==> config.mk <==
export PLATFORM = ihp-sg13g2
export DESIGN_NAME = solver_dispatch
export DESIGN_NICKNAME = d
export VERILOG_FILES = /design/src/rtl/solver_pkg.sv /design/src/rtl/solver_result_buf.sv /design/src/rtl/solver_dispatch.sv
export SDC_FILE = /design/constraint.sdc
export NUM_CORES = 1
export LEC_CHECK = 0
export ABC_AREA = 1
export BUFFER_PORTS_ARGS = -buffer_cell sg13g2_buf_2
export CAP_MARGIN = 25
export CORE_AREA = 18 18 145 148
export CTS_CLUSTER_DIAMETER = 30
export DETAILED_ROUTE_END_ITERATION = 7
export DIE_AREA = 0 0 163 166
export PLACE_DENSITY = 0.86
export SYNTH_ARGS = -nofsm -noshare
export SYNTH_HDL_FRONTEND = slang
export SYNTH_HIERARCHICAL = 1
export SYNTH_SLANG_ARGS = --single-unit
==> constraint.sdc <==
create_clock -name clock -period 2.2 [get_ports clock]
set_input_delay 0.33 -clock clock [delete_from_list [all_inputs] [get_ports clock]]
set_output_delay 0.33 -clock clock [all_outputs]
set_load 0.01 [all_outputs]
==> src/rtl/solver_pkg.sv <==
// rtl/solver_pkg.sv - shared encodings and header layout for the solver job dispatcher
package solver_pkg;

    localparam int TAG_BITS     = 8;
    localparam int ITER_BITS    = 16;
    localparam int HDR_TAG_LSB  = 0;
    localparam int HDR_ITER_LSB = 8;
    localparam int HDR_NL_LSB   = 24;

    typedef enum logic [2:0] {
        ST_HDR,
        ST_LD_RE,
        ST_LD_IM,
        ST_ARM,
        ST_RUN,
        ST_DONE
    } state_e;

    // A zero iteration limit would leave the solver with nothing to do; run it once instead.
    function automatic logic [ITER_BITS-1:0] coerce_iter(input logic [ITER_BITS-1:0] v);
        return (v == '0) ? ITER_BITS'(1) : v;
    endfunction

endpackage

==> src/rtl/solver_result_buf.sv <==
// rtl/solver_result_buf.sv - one-entry valid/ready holding register for a tagged solver result
module solver_result_buf
    import solver_pkg::*;
(
    input  logic                 clk_i,
    input  logic                 rst_i,
    input  logic                 load_valid_i,
    output logic                 load_ready_o,
    input  logic [TAG_BITS-1:0]  load_tag_i,
    input  logic [ITER_BITS-1:0] load_count_i,
    output logic                 res_valid_o,
    input  logic                 res_ready_i,
    output logic [TAG_BITS-1:0]  res_tag_o,
    output logic [ITER_BITS-1:0] res_count_o
);

    logic                 valid_q, valid_d;
    logic [TAG_BITS-1:0]  tag_q, tag_d;
    logic [ITER_BITS-1:0] count_q, count_d;

    always_comb begin
        valid_d      = valid_q;
        tag_d        = tag_q;
        count_d      = count_q;
        load_ready_o = !valid_q || res_ready_i;
        if (load_valid_i && load_ready_o) begin
            valid_d = 1'b1;
            tag_d   = load_tag_i;
            count_d = load_count_i;
        end else if (res_ready_i) begin
            valid_d = 1'b0;
        end
    end

    always_ff @(posedge clk_i) begin
        if (rst_i) begin
            valid_q <= 1'b0;
            tag_q   <= '0;
            count_q <= '0;
        end else begin
            valid_q <= valid_d;
            tag_q   <= tag_d;
            count_q <= count_d;
        end
    end

    assign res_valid_o = valid_q;
    assign res_tag_o   = tag_q;
    assign res_count_o = count_q;

endmodule

==> src/rtl/solver_dispatch.sv <==
// rtl/solver_dispatch.sv - loads host job words into solver_control, starts it and returns tagged results
module solver_dispatch
    import solver_pkg::*;
#(
    parameter int LIMB_INDEX_BITS = 6,
    parameter int LIMB_BITS       = 32
) (
    input  logic                       clock,
    input  logic                       reset,
    input  logic                       in_valid,
    output logic                       in_ready,
    input  logic [LIMB_BITS-1:0]       in_data,
    output logic                       wr_real_en,
    output logic                       wr_imag_en,
    output logic [LIMB_INDEX_BITS-1:0] wr_ind,
    output logic [LIMB_BITS-1:0]       c_wr_data,
    output logic                       wr_num_limbs_en,
    output logic [LIMB_INDEX_BITS-1:0] num_limbs_data,
    output logic                       wr_iter_lim_en,
    output logic [ITER_BITS-1:0]       iter_lim_data,
    output logic                       start,
    input  logic                       out_ready,
    input  logic [ITER_BITS-1:0]       iteration_count,
    output logic                       res_valid,
    input  logic                       res_ready,
    output logic [TAG_BITS-1:0]        res_tag,
    output logic [ITER_BITS-1:0]       res_count,
    output logic                       busy
);

    state_e                     state_q, state_d;
    logic [TAG_BITS-1:0]        tag_q, tag_d;
    logic [LIMB_INDEX_BITS-1:0] nl_q, nl_d;
    logic [LIMB_INDEX_BITS-1:0] cnt_q, cnt_d;
    logic                       run_first_q, run_first_d;
    logic                       wr_real_q, wr_real_d;
    logic                       wr_imag_q, wr_imag_d;
    logic [LIMB_INDEX_BITS-1:0] wr_ind_q, wr_ind_d;
    logic [LIMB_BITS-1:0]       c_data_q, c_data_d;
    logic                       wr_nl_q, wr_nl_d;
    logic [LIMB_INDEX_BITS-1:0] nl_data_q, nl_data_d;
    logic                       wr_iter_q, wr_iter_d;
    logic [ITER_BITS-1:0]       iter_data_q, iter_data_d;
    logic                       start_q, start_d;
    logic                       accept;
    logic                       buf_load;
    logic                       buf_load_ready;

    assign in_ready = (state_q == ST_HDR) || (state_q == ST_LD_RE) || (state_q == ST_LD_IM);
    assign accept   = in_valid && in_ready;

    always_comb begin
        state_d     = state_q;
        tag_d       = tag_q;
        nl_d        = nl_q;
        cnt_d       = cnt_q;
        run_first_d = 1'b0;
        wr_real_d   = 1'b0;
        wr_imag_d   = 1'b0;
        wr_ind_d    = wr_ind_q;
        c_data_d    = c_data_q;
        wr_nl_d     = 1'b0;
        nl_data_d   = nl_data_q;
        wr_iter_d   = 1'b0;
        iter_data_d = iter_data_q;
        start_d     = 1'b0;
        buf_load    = 1'b0;
        case (state_q)
            ST_HDR: begin
                if (accept) begin
                    tag_d       = in_data[HDR_TAG_LSB +: TAG_BITS];
                    nl_d        = in_data[HDR_NL_LSB +: LIMB_INDEX_BITS];
                    wr_nl_d     = 1'b1;
                    nl_data_d   = in_data[HDR_NL_LSB +: LIMB_INDEX_BITS];
                    wr_iter_d   = 1'b1;
                    iter_data_d = coerce_iter(in_data[HDR_ITER_LSB +: ITER_BITS]);
                    cnt_d       = '0;
                    state_d     = ST_LD_RE;
                end
            end
            ST_LD_RE, ST_LD_IM: begin
                if (accept) begin
                    wr_real_d = (state_q == ST_LD_RE);
                    wr_imag_d = (state_q == ST_LD_IM);
                    wr_ind_d  = cnt_q;
                    c_data_d  = in_data;
                    // Equality test lets num_limbs = 2^N-1 finish without the counter wrapping first.
                    if (cnt_q == nl_q) begin
                        cnt_d   = '0;
                        state_d = (state_q == ST_LD_RE) ? ST_LD_IM : ST_ARM;
                    end else begin
                        cnt_d = cnt_q + 1'b1;
                    end
                end
            end
            ST_ARM: begin
                if (!res_valid) begin
                    start_d     = 1'b1;
                    run_first_d = 1'b1;
                    state_d     = ST_RUN;
                end
            end
            ST_RUN: begin
                // out_ready may still be high from the previous solve during the start cycle.
                if (!run_first_q && out_ready) begin
                    state_d = ST_DONE;
                end
            end
            ST_DONE: begin
                buf_load = 1'b1;
                if (buf_load_ready) begin
                    state_d = ST_HDR;
                end
            end
            default: state_d = ST_HDR;
        endcase
    end

    always_ff @(posedge clock) begin
        if (reset) begin
            state_q     <= ST_HDR;
            tag_q       <= '0;
            nl_q        <= '0;
            cnt_q       <= '0;
            run_first_q <= 1'b0;
            wr_real_q   <= 1'b0;
            wr_imag_q   <= 1'b0;
            wr_ind_q    <= '0;
            c_data_q    <= '0;
            wr_nl_q     <= 1'b0;
            nl_data_q   <= '0;
            wr_iter_q   <= 1'b0;
            iter_data_q <= '0;
            start_q     <= 1'b0;
        end else begin
            state_q     <= state_d;
            tag_q       <= tag_d;
            nl_q        <= nl_d;
            cnt_q       <= cnt_d;
            run_first_q <= run_first_d;
            wr_real_q   <= wr_real_d;
            wr_imag_q   <= wr_imag_d;
            wr_ind_q    <= wr_ind_d;
            c_data_q    <= c_data_d;
            wr_nl_q     <= wr_nl_d;
            nl_data_q   <= nl_data_d;
            wr_iter_q   <= wr_iter_d;
            iter_data_q <= iter_data_d;
            start_q     <= start_d;
        end
    end

    solver_result_buf u_result_buf (
        .clk_i        (clock),
        .rst_i        (reset),
        .load_valid_i (buf_load),
        .load_ready_o (buf_load_ready),
        .load_tag_i   (tag_q),
        .load_count_i (iteration_count),
        .res_valid_o  (res_valid),
        .res_ready_i  (res_ready),
        .res_tag_o    (res_tag),
        .res_count_o  (res_count)
    );

    assign wr_real_en      = wr_real_q;
    assign wr_imag_en      = wr_imag_q;
    assign wr_ind          = wr_ind_q;
    assign c_wr_data       = c_data_q;
    assign wr_num_limbs_en = wr_nl_q;
    assign num_limbs_data  = nl_data_q;
    assign wr_iter_lim_en  = wr_iter_q;
    assign iter_lim_data   = iter_data_q;
    assign start           = start_q;
    assign busy            = (state_q != ST_HDR) || res_valid;

endmodule

== Yosys cells after proc, flatten, opt, wreduce, memory -nomap -nowiden ==
Cells that the tools add are included.

* Output and inout bits: 92
* Logic and storage cells: 71
* Register bits after elaboration: 106
* Input port bits: 53

* Reduce and logical (&&, ||, !) cells: 22
* Bitwise gates (word level): 4
* Multiplexer cells: 18
* Eq/ne operators: 12
* $add $sub $neg: 1

{| class="wikitable"
|+ Operator list
! operator !! count
|-
| $mux W3 || 6
|-
| $mux W6 || 3
|-
| $logic_not A16 Y1 || 1
|-
| $mux W16 || 1
|-
| $pmux W3 S5 || 1
|-
| $ne A2 B2 Y1 const B || 6
|-
| $pmux W6 S2 || 1
|-
| $add A6 B1 Y6 const B || 1
|-
| $eq A3 B2 Y1 const B || 2
|-
| $eq A3 B3 Y1 const B || 2
|-
| $eq A6 B6 Y1 || 1
|-
| $mux W1 || 6
|-
| $reduce_and A6 Y1 || 1
|-
| $reduce_or A2 Y1 || 3
|-
| $logic_or A1 B1 Y1 || 4
|-
| $not A1 Y1 || 4
|-
| $reduce_and A2 Y1 || 2
|-
| $reduce_bool A2 Y1 || 2
|-
| $eq A3 B1 Y1 const B || 1
|-
| $logic_and A1 B1 Y1 || 3
|-
| $logic_not A3 Y1 || 1
|-
| $reduce_and A3 Y1 || 1
|-
| $reduce_bool A3 Y1 || 1
|-
| $reduce_or A3 Y1 || 1
|-
| $logic_not A1 Y1 || 2
|}

== Depth between registers and ports, before layout ==
Gate-level depths: netlist (run 1).

* Word-level depth: 6
* Gate-level depth with buffers: 10

== Modules after synthesis ==
Netlist (run 1), hierarchy kept.

{| class="wikitable"
|+ Modules (own cells, without submodules)
! module !! cells an instance !! sequential area each (um^2) !! area an instance (um^2) !! times used
|-
| solver_dispatch || 376 || 3968.1 || 6602.6 || 1
|-
| solver_result_buf || 160 || 1224.7 || 2442.2 || 1
|}

== Worst setup path after synthesis (run 1) ==
OpenSTA, ideal clock, no wires.

* Path type: input port to flip-flop
* From: input res_ready
* To: register state_q[2]
* Path slack: 1005 ps
* Data arrival time: 1074 ps
* Stages: 10
* Data required time: 2079 ps
* Path through: inv_1 nand2_2 buf_2 inv_1 nand4_1 nand2_1 nor3_1 nand2_1 nand2_1 nor2b_1

* Longest elaborated chain between the ends: 3

{| class="wikitable"
|+ RTL lines
! item !! RTL line !! RTL
|-
| from (decl) || solver_dispatch.sv:25 || <nowiki>input logic res_ready,</nowiki>
|-
| $logic_or A1 B1 Y1 || solver_result_buf.sv:25 || <nowiki>load_ready_o = !valid_q || res_ready_i;</nowiki>
|-
| named net buf_load_ready || solver_dispatch.sv:47 || <nowiki>logic buf_load_ready;</nowiki>
|-
| $ne A2 B2 Y1 (no line) || n/a ||
|-
| $reduce_and A6 Y1 (no line) || n/a ||
|-
| to (signal assigned) || solver_dispatch.sv:136 || <nowiki>state_q <= state_d;</nowiki>
|-
| to (decl) || solver_dispatch.sv:31 || <nowiki>state_e state_q, state_d;</nowiki>
|}

The timed path passes the listed nets, and every way through them passes these cells.
A chain may end at the register's enable or synchronous reset.

== Worst setup path in the final report (run 1) ==
* From: register state_q[2]
* To: register u_result_buf.count_q[12] (netlist: u_result_buf/res_count_o[12])

* Longest elaborated chain between the ends: 3

{| class="wikitable"
|+ RTL lines
! item !! RTL line !! RTL
|-
| $eq A3 B3 Y1 || solver_dispatch.sv:68 || <nowiki>case (state_q)</nowiki>
|-
| $mux W1 || solver_dispatch.sv:68 ||
|-
| named net buf_load || solver_dispatch.sv:46 || <nowiki>logic buf_load;</nowiki>
|-
| $logic_and A1 B1 Y1 || solver_result_buf.sv:26 || <nowiki>if (load_valid_i && load_ready_o) begin</nowiki>
|-
| to (signal assigned) || solver_result_buf.sv:43 || <nowiki>count_q <= count_d;</nowiki>
|-
| to (decl) || solver_result_buf.sv:19 || <nowiki>logic [ITER_BITS-1:0] count_q, count_d;</nowiki>
|}

The timed path passes the listed nets, and every way through them passes these cells.

==> run summary, run 1 <==
The buffer count from post-CTS setup fixing is 0, and the instance area after placement is 0.0110 mm^2. Initial antenna violation count: 0. The worst hold path terminates at u_result_buf/res_valid_o$_SDFFE_PP0P_. At the later pin of the worst-skew pair, clock insertion delay measures 0.34 ns. The share of the clock period used by the worst path was 72.8%; the number of failing hold endpoints at the final stage was 0.

The run finished, with violations left. In the final routing, the length of wire on Metal2 measures 9940 um. The tools report the capturing element type of the critical path as a flop.

The finished layout cell area was 0.0114 mm^2. The mapped netlist covers 0.00904 mm^2. The logs give 7800 um for the total length of routed Metal3 wires and 0.599 ns for the worst-case setup margin in the final layout.

The average vias per placed instance is 5.17, and the clock buffer count from CTS is 17. STA puts the critical path data arrival time at 1.81 ns. Counting instances, the worst hold path has a depth of 2. The class of the worst hold path is input port to flop. The internal power of the cells totals 0.00452 W. For this design the ratio of total power to cell area is 531 mW/mm^2.

STA classifies the critical path startpoint as a flop. The die is 166 um tall. The number of diodes added for antenna fixing was 0; the total Metal4 wirelength after detailed routing was 329 um. Sequential cells burn 58.4% of the power. The run gives 18100 um as the routed wire length. The detail route stage leaves a number of antenna-violating nets equal to 0.

Setup repair after global routing left no endpoint under its margin. The leftover overflow at the end of global routing is 0. The final reports fail on fanout limit. The clock passes through at most 2 buffers.

The achievable frequency came out at 0.625 GHz. Synthesis inferred 106 register bits. Across all layers, the routed design uses 4250 vias. The library cell used most frequently in the layout, excluding fill and tap cells, is buf_2.

For this run, design rule violations remaining after detail routing come to 0. The startpoint-to-endpoint class of the critical path was flop to flop. Each instance of the synthesized netlist takes up on average 16.9 um^2. The floorplan step defined a die boundary enclosing 0.0271 mm^2. Share of cells above drive strength 1: 22.9%. The tools report the setup slack of the most critical reg-to-reg path as 0.60 ns.

For the worst flop-to-flop path, the logic depth is 7. The maximum fanout along the worst path is 8. The endpoint of the most critical register-to-register path is u_result_buf/res_count_o[12]$_SDFFE_PP0P_. In this run, the combinational gates consume 25.0% of the power. The tools report the total of max-cap violations as 0. Worst hold path startpoint: reset. Overall track demand over capacity in global routing: 9.08%. The via count of the first global-routing pass was 4427. The number of H-tree levels was 4; the horizontal extent of the die was 163 um. At the end of routability-driven placement, the weighted congestion stood at 0.577. The logs give 0.643 ns for the worst slack at placement and 85.2% for the relative slew slack. Input and output buffers added on the ports amount to 144. The clock drives 106 sinks. The startpoint identified for the worst register-to-register timing path is state_q[2]$_SDFFE_PP0P_. In this run, the number of DRC markers left after iteration 0 of detailed routing was 273. The worst-case IR drop observed on VDD is 14800 uV.

The number of max-fanout violations in the final report came out at 1. In this run, post-CTS repair resized a total of 0 instances. Between clock sinks in the finished design, the worst skew comes to 0.00456 ns. The initialized floorplan defines 34 standard-cell rows. The count of synthesis-stage warnings from yosys is 4. The run gives 15000 um as the half-perimeter wire length after placement. Entering global routing, the biggest net connects 17 pins. The tools report the root buffer cell as buf_4. The area growth from synthesis to layout is 26.0%.

The run gives 0.00153 W as the switching power summed over all nets. For this design, the CTS-stage hold fixing added 0 buffers. The distinct cell type count after synthesis is 25.

For this floorplan the total number of well-tap instances is 0. The run gives 871 as the final-stage net count. Walking the worst path, the cells encountered are inv_1, nor3_1, nand2_2, buf_2, buf_1, nand2b_2, nor2b_1. TritonCTS built the clock tree.

The clock network burns 16.7% of the power. In the layout the commonest cells are buf_2 (146), dfrbpq_1 (106), tiehi (106), inv_1 (85), a21oi_1 (75). The smallest clock period supported by the final layout is computed as 1.60 ns.

The floorplan step defined a core boundary enclosing 0.0163 mm^2. The largest individual stage delay along the critical path comes from the cell nor3_1. In this run the static leakage power is 372 nW. The wire length of the first global-routing pass was 28400 um; the effective utilization at floorplan was 55.5%.

In the synthesized netlist, the number of instances is 536. Setup violations remaining at the end of the flow were counted as 0. Net switching is 25.2% of the power. The first-pass detailed-route iteration total is 4, and the routed length per instance is 22.0 um.

Summed over all failing endpoints, the final setup total negative slack is 0 ns. The run gives 2.41 ns as the required time of the worst setup path. The share of the Yosys chip area taken by registers is 57.4%.

The max-slew violation total from the final report came out at 0. In this run the count of I/O pins placed on the die edge is 145. The slew at the pin closest to its max-slew limit is 0.372 ns, and the longest individual stage delay on the worst path is 0.33 ns.

The clock-pin slew reported for the worst setup and hold paths after clock tree synthesis works out to 0.04 ns.
synth_stat cells:
cell type | instances | area, um^2
xor2_1 | 1 | 14.5
a21oi_2 | 1 | 14.5
nor4_1 | 3 | 32.7
tiehi | 2 | 14.5
nor2_1 | 9 | 65.3
nand2b_2 | 19 | 276
o21ai_1 | 70 | 635
nand2b_1 | 6 | 54.4
a21oi_1 | 75 | 680
nor2_2 | 1 | 10.9
dfrbpq_1 | 106 | 5190
nand4_1 | 2 | 21.8
nor3_1 | 8 | 72.6
nand2_1 | 47 | 341
buf_8 | 14 | 330
nor2b_1 | 27 | 245
and2_1 | 1 | 9.07
buf_2 | 7 | 63.5
inv_4 | 1 | 10.9
buf_1 | 11 | 79.8
inv_1 | 79 | 430
nand2_2 | 3 | 32.7
buf_4 | 1 | 14.5
nand3_1 | 38 | 345
xnor2_1 | 4 | 58.1
flip-flops by register name, indices dropped and copies added, names as in the netlist:
register and count:
state_q 3, cnt_q 6, u_result_buf/res_valid_o 1, c_wr_data 32
wr_iter_lim_en 1, start 1, wr_imag_en 1, u_result_buf/res_count_o 16
wr_real_en 1, wr_ind 6, num_limbs_data 6, u_result_buf/res_tag_o 8
tag_q 8, iter_lim_data 16
power by group through the flow:
stage / combinational, W / clock (W) / sequential (W)
finish: 0.00151 / 0.00101 / 0.00353
global route: 0.00168 / 0.00109 / 0.00357
CTS: 0.00151 / 0.00103 / 0.00353
detailed placement: 0.00150 / 0 / 0.00356
global placement: 0.00144 / 0 / 0.00355
floorplan: 0.000980 / 0 / 0.00359
final cells by class:
| class | count | area (um^2) |
|---|---|---|
| flip-flops and latches | 106 | 5190 |
| fillers | 786 | 4890 |
| multi-input cells | 315 | 2910 |
| repair buffers | 192 | 1660 |
| tie cells | 106 | 769 |
| inverters | 80 | 441 |
| clock buffers | 17 | 392 |
| clock inverters | 6 | 32.7 |
routing by layer:
| metal | global-route usage, % | share of wire (%) |
|---|---|---|
| Metal5 | 0 | 0.022 |
| Metal3 | 14.1 | 43 |
| Metal2 | 23.1 | 55 |
| Metal4 | 0 | 1.8 |
worst max path at each step:
stage / startpoint / end / slack [ns] / cells past startpoint
2_1_floorplan: res_ready / state_q[2]$_SDFFE_PP0P_ / 1.01 / 10
3_3_place_gp: state_q[1]$_SDFFE_PP0P_ / tag_q[2]$_SDFFE_PP0P_ / 0.75 / 9
3_5_place_dp: state_q[2]$_SDFFE_PP0P_ / u_result_buf/res_count_o[12]$_SDFFE_PP0P_ / 0.64 / 7
4_1_cts: state_q[2]$_SDFFE_PP0P_ / u_result_buf/res_count_o[12]$_SDFFE_PP0P_ / 0.62 / 7
5_1_grt: state_q[1]$_SDFFE_PP0P_ / tag_q[4]$_SDFFE_PP0P_ / 0.44 / 9
6_report: state_q[2]$_SDFFE_PP0P_ / u_result_buf/res_count_o[12]$_SDFFE_PP0P_ / 0.60 / 7
critical path, delay by kind of cell, from the launching register on:
family	cells	cell delay, ns
buffers and inverters	3	0.52
AND/OR/NAND/NOR	4	0.73
flip-flops	1	0.23
logic make-up (layout without fill, tap and decap cells):
| family | after synthesis | in the layout | synth area share [%] |
|---|---|---|---|
| simple gates | 164 | 164 | 16.6 |
| compound gates | 146 | 146 | 14.7 |
| buf+inv | 113 | 295 | 10.3 |
| flops | 106 | 106 | 57.4 |
| xor+xnor | 5 | 5 | 0.802 |
| other cells | 2 | 106 | 0.160 |
through the flow:
step	std cells	hold WS (ns)	util [%]	total power, W
2_1_floorplan	640	0.291	-	0.00457
3_3_place_gp	799	0.276	67.4	0.00499
3_5_place_dp	799	0.286	67.4	0.00507
4_1_cts	822	0.124	70.0	0.00608
5_1_grt	822	0.113	70.0	0.00634
6_report	822	0.141	70.0	0.00605
No activity file was read; power rests on OpenSTA's default activity.
==> run 2: changes to the inputs <==
- CORE_AREA: 18 18 145 148 -> 18 18 150 153
- DIE_AREA: 0 0 163 166 -> 0 0 168 171
- PLACE_DENSITY: 0.86 -> 0.81
- clock period: 2.2 -> 1.5 ns (I/O delays scaled with it)
==> run summary, run 2 (synthesis results as in run 1) <==
In this run the clock root is driven by a buf_4. STA classifies the critical path startpoint as a flop. The checks that failed: fanout limit.

The number of cell instances on the worst register-to-register path is 8 (+1). The power density over cell area came out at 781 mW/mm^2 (+47%). The logs give 90.5% (+5.3 points) for the relative slew slack and 0.197 ns (-0.402 ns) for the worst-case setup margin in the final layout.

The max-slew violation total from the final report is 0 (unchanged). The number of sinks driven by the clock tree is 106 (unchanged), and the height of the chip is 171 um (+3.0%). The worst voltage drop across the vdd grid was 9380 uV (-37%); the final total power was 0.00898 W (+48%).

The logs give 0.768 GHz (+23%) for the achievable frequency and 4 (unchanged) for the number of H-tree levels. The cell repeated most along the worst path was buf_1. The overall track demand over capacity in global routing was 9.12% (+0.043 points).

The clock-pin slew reported for the worst setup and hold paths after clock tree synthesis is 0.04 ns (about the same). The worst hold path belongs to the class input port to flop. The worst hold slack was 0.0562 ns (-0.0851 ns); the total of max-cap violations was 0 (unchanged). For the half-perimeter wire length after placement, the log shows 15600 um (+3.9%).

The routed length per instance is 22.9 um (+4.0%), and the total area of multi-input combinational cells is 0.00291 mm^2 (unchanged). The post-synthesis to final-layout area growth works out to 27.2%. The run gives 0 (unchanged) as the total of hold buffers inserted after clock tree synthesis. The tools report the number of failing setup endpoints in the final timing report as 0 (unchanged). In the layout the commonest cells are buf_2 (152), dfrbpq_1 (106), tiehi (106), inv_1 (85), a21oi_1 (75). The flip-flop count of the largest register after layout came out at 32 (unchanged). The longest individual stage delay on the worst path is 0.23 ns (-0.10 ns). The data arrival at the endpoint of the critical path was 1.51 ns (-0.30 ns). The full die area is 0.0287 mm^2 (+6.2%). The tools report the number of fillers in the final layout as 880 (+12%).

TritonCTS built the clock tree. For the count of inserted tapcells, the log shows 0 (unchanged). The shortest period the worst path allows is 1.30 ns (-0.298 ns). The horizontal extent of the die came out at 168 um (+3.1%). For the leftover overflow at the end of global routing, the log shows 0 (unchanged). The number of max-fanout violations in the final report was 1 (unchanged); the clock latency on the worst-skew pair was 0.34 ns (about the same).

The share of cells above drive strength 1 came out at 23.9% (+1.0 points). For the total vias in the final route, the log shows 4327 (+1.8%). The setup skew after layout was 0.00815 ns (+0.00359 ns); the maximum fanout along the worst path was 8 (unchanged). The number of cells on the worst hold path is 3 (+1). The tools report the buffer count from post-CTS setup fixing as 0 (unchanged). The last weighted congestion value of the routability-driven placer was 0.592 (+2.7%); the routed wire length was 18900 um (+4.8%). Average vias per placed instance: 5.23 (+1.1%). The flow ran to the end, but the final reports show violations.

The run gives 270 (-1.1%) as the count of routing violations after the opening detailed-route iteration. The count of input and output buffers was 144 (unchanged); the number of diodes added for antenna fixing was 0 (unchanged). The initial antenna violation count is 0 (unchanged).

STA classifies the critical path endpoint as a flop. The slew at the pin closest to its max-slew limit came out at 0.239 ns (-0.133 ns). The wire length of the first global-routing pass is 29800 um (+4.6%), and the largest net degree at the start of global routing is 17 (unchanged). Setup repair after global routing left no endpoint under its margin. The tools report the worst slack at placement as 0.234 ns (-0.409 ns). Total number of placement rows: 35 (+2.9%). The signal on the critical path passes through nor2_1, inv_1, nor3_1, buf_1, buf_1, buf_2, o21ai_1, a21oi_1. The logs give 5 (+1) for the first-pass detailed-route iteration total and 0 (unchanged) for the quantity of gates resized following cts.

The tools report the final-stage net count as 877 (+0.69%). Most frequent standard cell in the layout excluding fill and tap cells: buf_2. The slowest stage of the critical path is the dfrbpq_1 cell.

The area of all sequential standard cells is 0.00519 mm^2 (unchanged), and the maximum buffer depth of the clock tree is 2 (unchanged). Clock buffer count from CTS: 17 (unchanged). The final cell count without fillers was 828 (+0.73%); the number of instances in the placed design was 805 (+0.75%).

The setup total negative slack was 0 ns (unchanged); the number of failing hold endpoints at the final stage was 0 (unchanged). The number of remaining DRC errors was 0 (unchanged); the leakage power of the design was 431 nW (+16%). The share of the clock period used by the worst path works out to 86.9% (+14 points). The final antenna-violating net count came out at 0 (unchanged). The run gives 52.0% (-3.6 points) as the effective utilization at floorplan. The via count of the first global-routing pass came out at 4593 (+3.7%).

The tools report the required time of the worst setup path as 1.71 ns (-0.70 ns). The startpoint-to-endpoint class of the critical path was flop to flop. The count of boundary I/O pins was 145 (unchanged); the placeable core region was 0.0174 mm^2 (+6.8%).
run 2: critical path, delay by kind of cell, from the launching register on:
family | cells | cell delay [ns]
buf+inv | 4 | 0.53
flops | 1 | 0.23
compound gates | 2 | 0.16
simple gates | 2 | 0.24
run 2: where the power goes:
part           internal [W]  switching [W]
logic               0.00102        0.00130
clock network      0.000817       0.000664
registers           0.00487       0.000314
total               0.00671        0.00228
run 2: cell type report:
cell class | instances | area share, %
repair buffers | 198 | 15.4
tie cells | 106 | 6.69
multi-input cells | 315 | 25.3
inverters | 80 | 3.83
clock buffers | 17 | 3.41
flip-flops and latches | 106 | 45.1
clock inverters | 6 | 0.284
run 2: worst paths after layout:
| kind | start | endpoint | slack [ns] |
|---|---|---|---|
| worst min-delay path | in_data[30] | c_wr_data[30]$_SDFFE_PP0P_ | 0.06 |
| worst max register to register | state_q[0]$_SDFFE_PP0P_ | iter_lim_data[3]$_SDFFE_PP0P_ | 0.20 |
| worst max-delay path | state_q[0]$_SDFFE_PP0P_ | iter_lim_data[3]$_SDFFE_PP0P_ | 0.20 |
| worst min register to register | wr_ind[0]$_SDFFE_PP0P_ | wr_ind[0]$_SDFFE_PP0P_ | 0.30 |
run 2: per-layer routing:
layer   routed length [um]  GRT usage (%)  up-vias  part of all wire [%]
Metal2               10100           23.2     1921                    53
Metal3                8200           14.1      109                    43
Metal4                 597          0.504        8                   3.2
Metal5                  12              0        -                 0.063
Metal1                   -              -     2289                     -
run 2: stage by stage:
stage	util (%)	instance area (um^2)
floorplan	-	9800
global placement	63.7	11100
detailed placement	63.7	11100
CTS	66.1	11500
global route	66.1	11500
finish	66.1	11500
==> run 3: changes to the inputs <==
- ABC_AREA: 1 -> 0
==> run summary, run 3 <==
The flow ran to the end, but the final reports show violations. The final reports fail on fanout limit. Class of the worst hold path: input port to flop. The most frequent standard cell in the layout excluding fill and tap cells is buf_2.

The last weighted congestion value of the routability-driven placer was 0.550 (-7.0%). The final-stage net count is 848 (-3.3%). The top cell types in the final layout, fill and taps aside, are buf_2 (151), nand2_1 (141), dfrbpq_1 (106), tiehi (106), a21oi_1 (77). The clock-pin slew reported for the worst setup and hold paths after clock tree synthesis was 0.04 ns (about the same); the number of failing setup endpoints in the final timing report was 0 (unchanged). The first-pass detailed-route iteration total was 4 (-1). For this design, the slowest cell found on the critical path is dfrbpq_1. The logs give 20.4% (+3.9 points) for the clock power share and 0.00540 ns (-0.00276 ns) for the setup skew after layout.

The maximum fanout along the worst path is 8 (unchanged), and the number of instances in the placed design is 775 (-3.7%). The number of cell instances on the worst register-to-register path works out to 8 (unchanged). The initial antenna violation count was 0 (unchanged); the worst voltage drop across the vdd grid was 11100 uV (+18%). The run gives 145 (unchanged) as the count of boundary I/O pins. In this run the top signal layer used is Metal4.

The number of remaining DRC errors is 0 (unchanged), and the longest individual stage delay on the worst path is 0.22 ns (about the same). nand2_1 is the most common cell in the netlist. The number of sinks driven by the clock tree was 106 (unchanged). Mux contribution to synthesized area: 5.30% (+5.3 points). For the share of the core filled with cells in the final layout, the log shows 66.4% (+0.27 points). The tools report the cell area after technology mapping as 0.00904 mm^2 (about the same). Yosys attributes the largest share of cell area to dfrbpq_1 (57%), nand2_1 (11%), a21oi_1 (7.7%), nor2b_1 (5.2%), mux2_1 (4.4%).

The count of input and output buffers works out to 144 (unchanged). The critical path launch point type was a flop. The number of H-tree levels was 4 (unchanged). Share of the clock period used by the worst path: 89.5% (+2.6 points). The tools report the fraction of power consumed by combinational cells as 18.9% (-6.9 points).

The slew at the pin closest to its max-slew limit was 0.222 ns (-0.0173 ns); the leakage power of the design was 422 nW (-2.0%). The sequential cell fraction of total power was 60.7% (+3.0 points); the height of the chip was 171 um (unchanged). The total of hold buffers inserted after clock tree synthesis is 0 (unchanged), and the clock latency on the worst-skew pair is 0.33 ns (about the same). The horizontal extent of the die was 168 um (unchanged). The flip-flop count of the largest register after layout came out at 32 (unchanged). Ranked by instance count, the synthesized netlist is headed by nand2_1 (141), dfrbpq_1 (106), a21oi_1 (77). The total Metal4 wirelength after detailed routing is 566 um (-5.2%), and the number of max-fanout violations in the final report is 1 (unchanged). The largest net degree at the start of global routing was 17 (unchanged).

The tools report the root buffer cell as buf_4. The run gives 19000 um (+0.39%) as the routed wire length. For the achievable frequency, the log shows 0.745 GHz (-2.9%).

The number of storage elements in the synthesis netlist was 106 (unchanged); the post-route Metal2 wirelength was 10100 um (-0.13%). Walking the worst path, the cells encountered are buf_1, nand2_1, nand2b_2, nor2_2, buf_2, buf_8, nand2_1, a21oi_1. The number of fillers in the final layout came out at 895 (+1.7%). The placeable core region was 0.0174 mm^2 (unchanged). The area fraction of the dominant cell type after synthesis was 57.4% (about the same). The tools report the data arrival at the endpoint of the critical path as 1.55 ns (+0.04 ns). The run gives 0 (unchanged) as the total of max-cap violations. Setup repair after global routing left no endpoint under its margin. The wire length of the first global-routing pass is 30000 um (+0.66%), and the count of routing violations after the opening detailed-route iteration is 158 (-41%). The simple-gate area share of the yosys netlist was 21.5% (+4.8 points); the half-perimeter wire length after placement was 15700 um (+0.36%). For the count of inserted tapcells, the log shows 0 (unchanged). The post-synthesis to final-layout area growth was 27.8%; the number of cells on the worst hold path was 3 (unchanged). TritonCTS built the clock tree. The synthesized design spends more area on one cell type than any other, namely dfrbpq_1.

For the distinct cell type count after synthesis, the log shows 30 (+20%). The via count of the first global-routing pass was 4538 (-1.2%). The total number of placement rows is 35 (unchanged). For the number of failing hold endpoints at the final stage, the log shows 0 (unchanged). The clock buffer count from CTS came out at 17 (unchanged).

In this design, the critical path's most frequently occurring cell is nand2_1. The average footprint of a synthesized cell is 17.7 um^2 (+5.1%), and the full die area is 0.0287 mm^2 (unchanged). For the required time of the worst setup path, the log shows 1.71 ns (about the same). The maximum buffer depth of the clock tree is 2 (unchanged), and the overall track demand over capacity in global routing is 9.20% (+0.077 points). The logs give 57.4% (about the same) for the share of the yosys chip area belonging to registers and 0 ns (unchanged) for the setup total negative slack.

The synthesized-area fraction occupied by xor and xnor cells works out to 1.28% (+0.48 points). The tools report the synthesized instance count as 510 (-4.9%). The run gives 0.00159 W (-30%) as the switching power summed over all nets. The leftover overflow at the end of global routing was 0 (unchanged).

Power density over cell area: 629 mW/mm^2 (-19%). The run gives 4 (unchanged) as the count of synthesis-stage warnings from yosys. The average vias per placed instance is 5.24 (+0.25%), and the final cell count without fillers is 799 (-3.5%). The shortest period the worst path allows is 1.34 ns (+0.0394 ns), and the total length of routed Metal3 wires is 8330 um (+1.6%).

For the effective utilization at floorplan, the log shows 52.0% (about the same). The post-synthesis compound-gate area fraction was 8.85% (-5.9 points); the max-slew violation total from the final report was 0 (unchanged). The run gives 0 (unchanged) as the number of diodes added for antenna fixing.

STA classifies the critical path endpoint as a flop. The tools report the relative slew slack as 91.2% (+0.69 points). Final antenna-violating net count: 0 (unchanged). The run gives 0.00567 W (-15%) as the internal power summed over all cells.

Share of cells above drive strength 1: 23.0% (-0.88 points). By startpoint and endpoint, the worst setup path is classified as flop to flop. Routed length per instance: 23.8 um (+4.0%). In the synthesized netlist the dominant register cell turns out to be dfrbpq_1.

For the total vias in the final route, the log shows 4186 (-3.3%). After synthesis, the largest family of logic cells by area is simple AND/OR/NAND/NOR gates. The proportion of total power due to net switching works out to 21.9% (-3.4 points).
-- run 3: cell count changes after synthesis, sizes merged, moves of 3 or more --
| cell | delta |
|---|---|
| and2 | +3 |
| nand2 | +91 |
| nand2b | -17 |
| xor2 | +6 |
| mux2 | +26 |
| nand3 | -33 |
| inv | -74 |
| buf | +5 |
| nor4 | +3 |
| nor2b | +26 |
| o21ai | -62 |
| xnor2 | -3 |
-- run 3: final cells by class --
class | instances | area [um^2] | share of cell area [%]
inverters | 6 | 32.7 | 0.283
tie cells | 106 | 769 | 6.66
flip-flops and latches | 106 | 5190 | 45.0
clock buffers | 17 | 392 | 3.39
clock inverters | 6 | 32.7 | 0.283
multi-input cells | 358 | 3340 | 28.9
repair buffers | 200 | 1790 | 15.5
-- run 3: kinds of logic (layout without fill, tap and decap cells) --
group	count (synthesis)	after routing
AOI/OAI and AO/OA	87	87
xor gates and xnor gates	8	8
buffers and inverters	44	229
DFF	106	106
muxes	26	26
other	2	106
and+or+nand+nor	237	237
-- run 3: worst paths after layout --
check,slack [ns],end,startpoint
setup / recovery,0.16,c_wr_data[24]$_SDFFE_PP0P_,state_q[0]$_SDFFE_PP0P_
hold / removal,0.06,c_wr_data[30]$_SDFFE_PP0P_,in_data[30]
setup reg to reg,0.16,c_wr_data[24]$_SDFFE_PP0P_,state_q[0]$_SDFFE_PP0P_
hold reg to reg,0.30,c_wr_data[7]$_SDFFE_PP0P_,c_wr_data[7]$_SDFFE_PP0P_
-- run 3: what timing repair did --
action / CTS / global route
resized for setup: 0 / 2
setup buffers: 0 / 1
hold endpoints to repair: 0 / 0
endpoints found under the setup margin: 0 / 18
-- run 3: routing by layer --
metal | vias to the layer above | track usage [%]
Metal5 | - | 0
Metal4 | 0 | 0.651
Metal3 | 98 | 14.0
Metal2 | 1860 | 23.5
Metal1 | 2228 | -
-- run 3: power groups by stage --
| stage | Combinational (W) | Sequential, W | Clock, W |
|---|---|---|---|
| 2_1_floorplan | 0.000799 | 0.00446 | 0 |
| 3_5_place_dp | 0.00136 | 0.00445 | 0 |
| 3_3_place_gp | 0.00131 | 0.00444 | 0 |
| 6_report | 0.00137 | 0.00440 | 0.00148 |
| 5_1_grt | 0.00153 | 0.00443 | 0.00163 |
| 4_1_cts | 0.00136 | 0.00440 | 0.00153 |
-- run 3: through the flow --
stage	cell area, um^2	power (W)	worst slack (ns)	hold WS [ns]
floorplan	9800	0.00526	0.457	0.276
detailed placement	11100	0.00581	0.0933	0.289
CTS	11500	0.00730	0.0841	0.0424
global route	11600	0.00759	0.0209	0.0250
global placement	11100	0.00574	0.212	0.285
finish	11600	0.00726	0.158	0.0599
-- run 3: critical path, delay by kind of cell (launching register included) --
family | cells | cell delay, ns
and+or+nand+nor | 4 | 0.48
AOI/OAI and AO/OA | 1 | 0.08
buffers and inverters | 3 | 0.44
DFF | 1 | 0.22
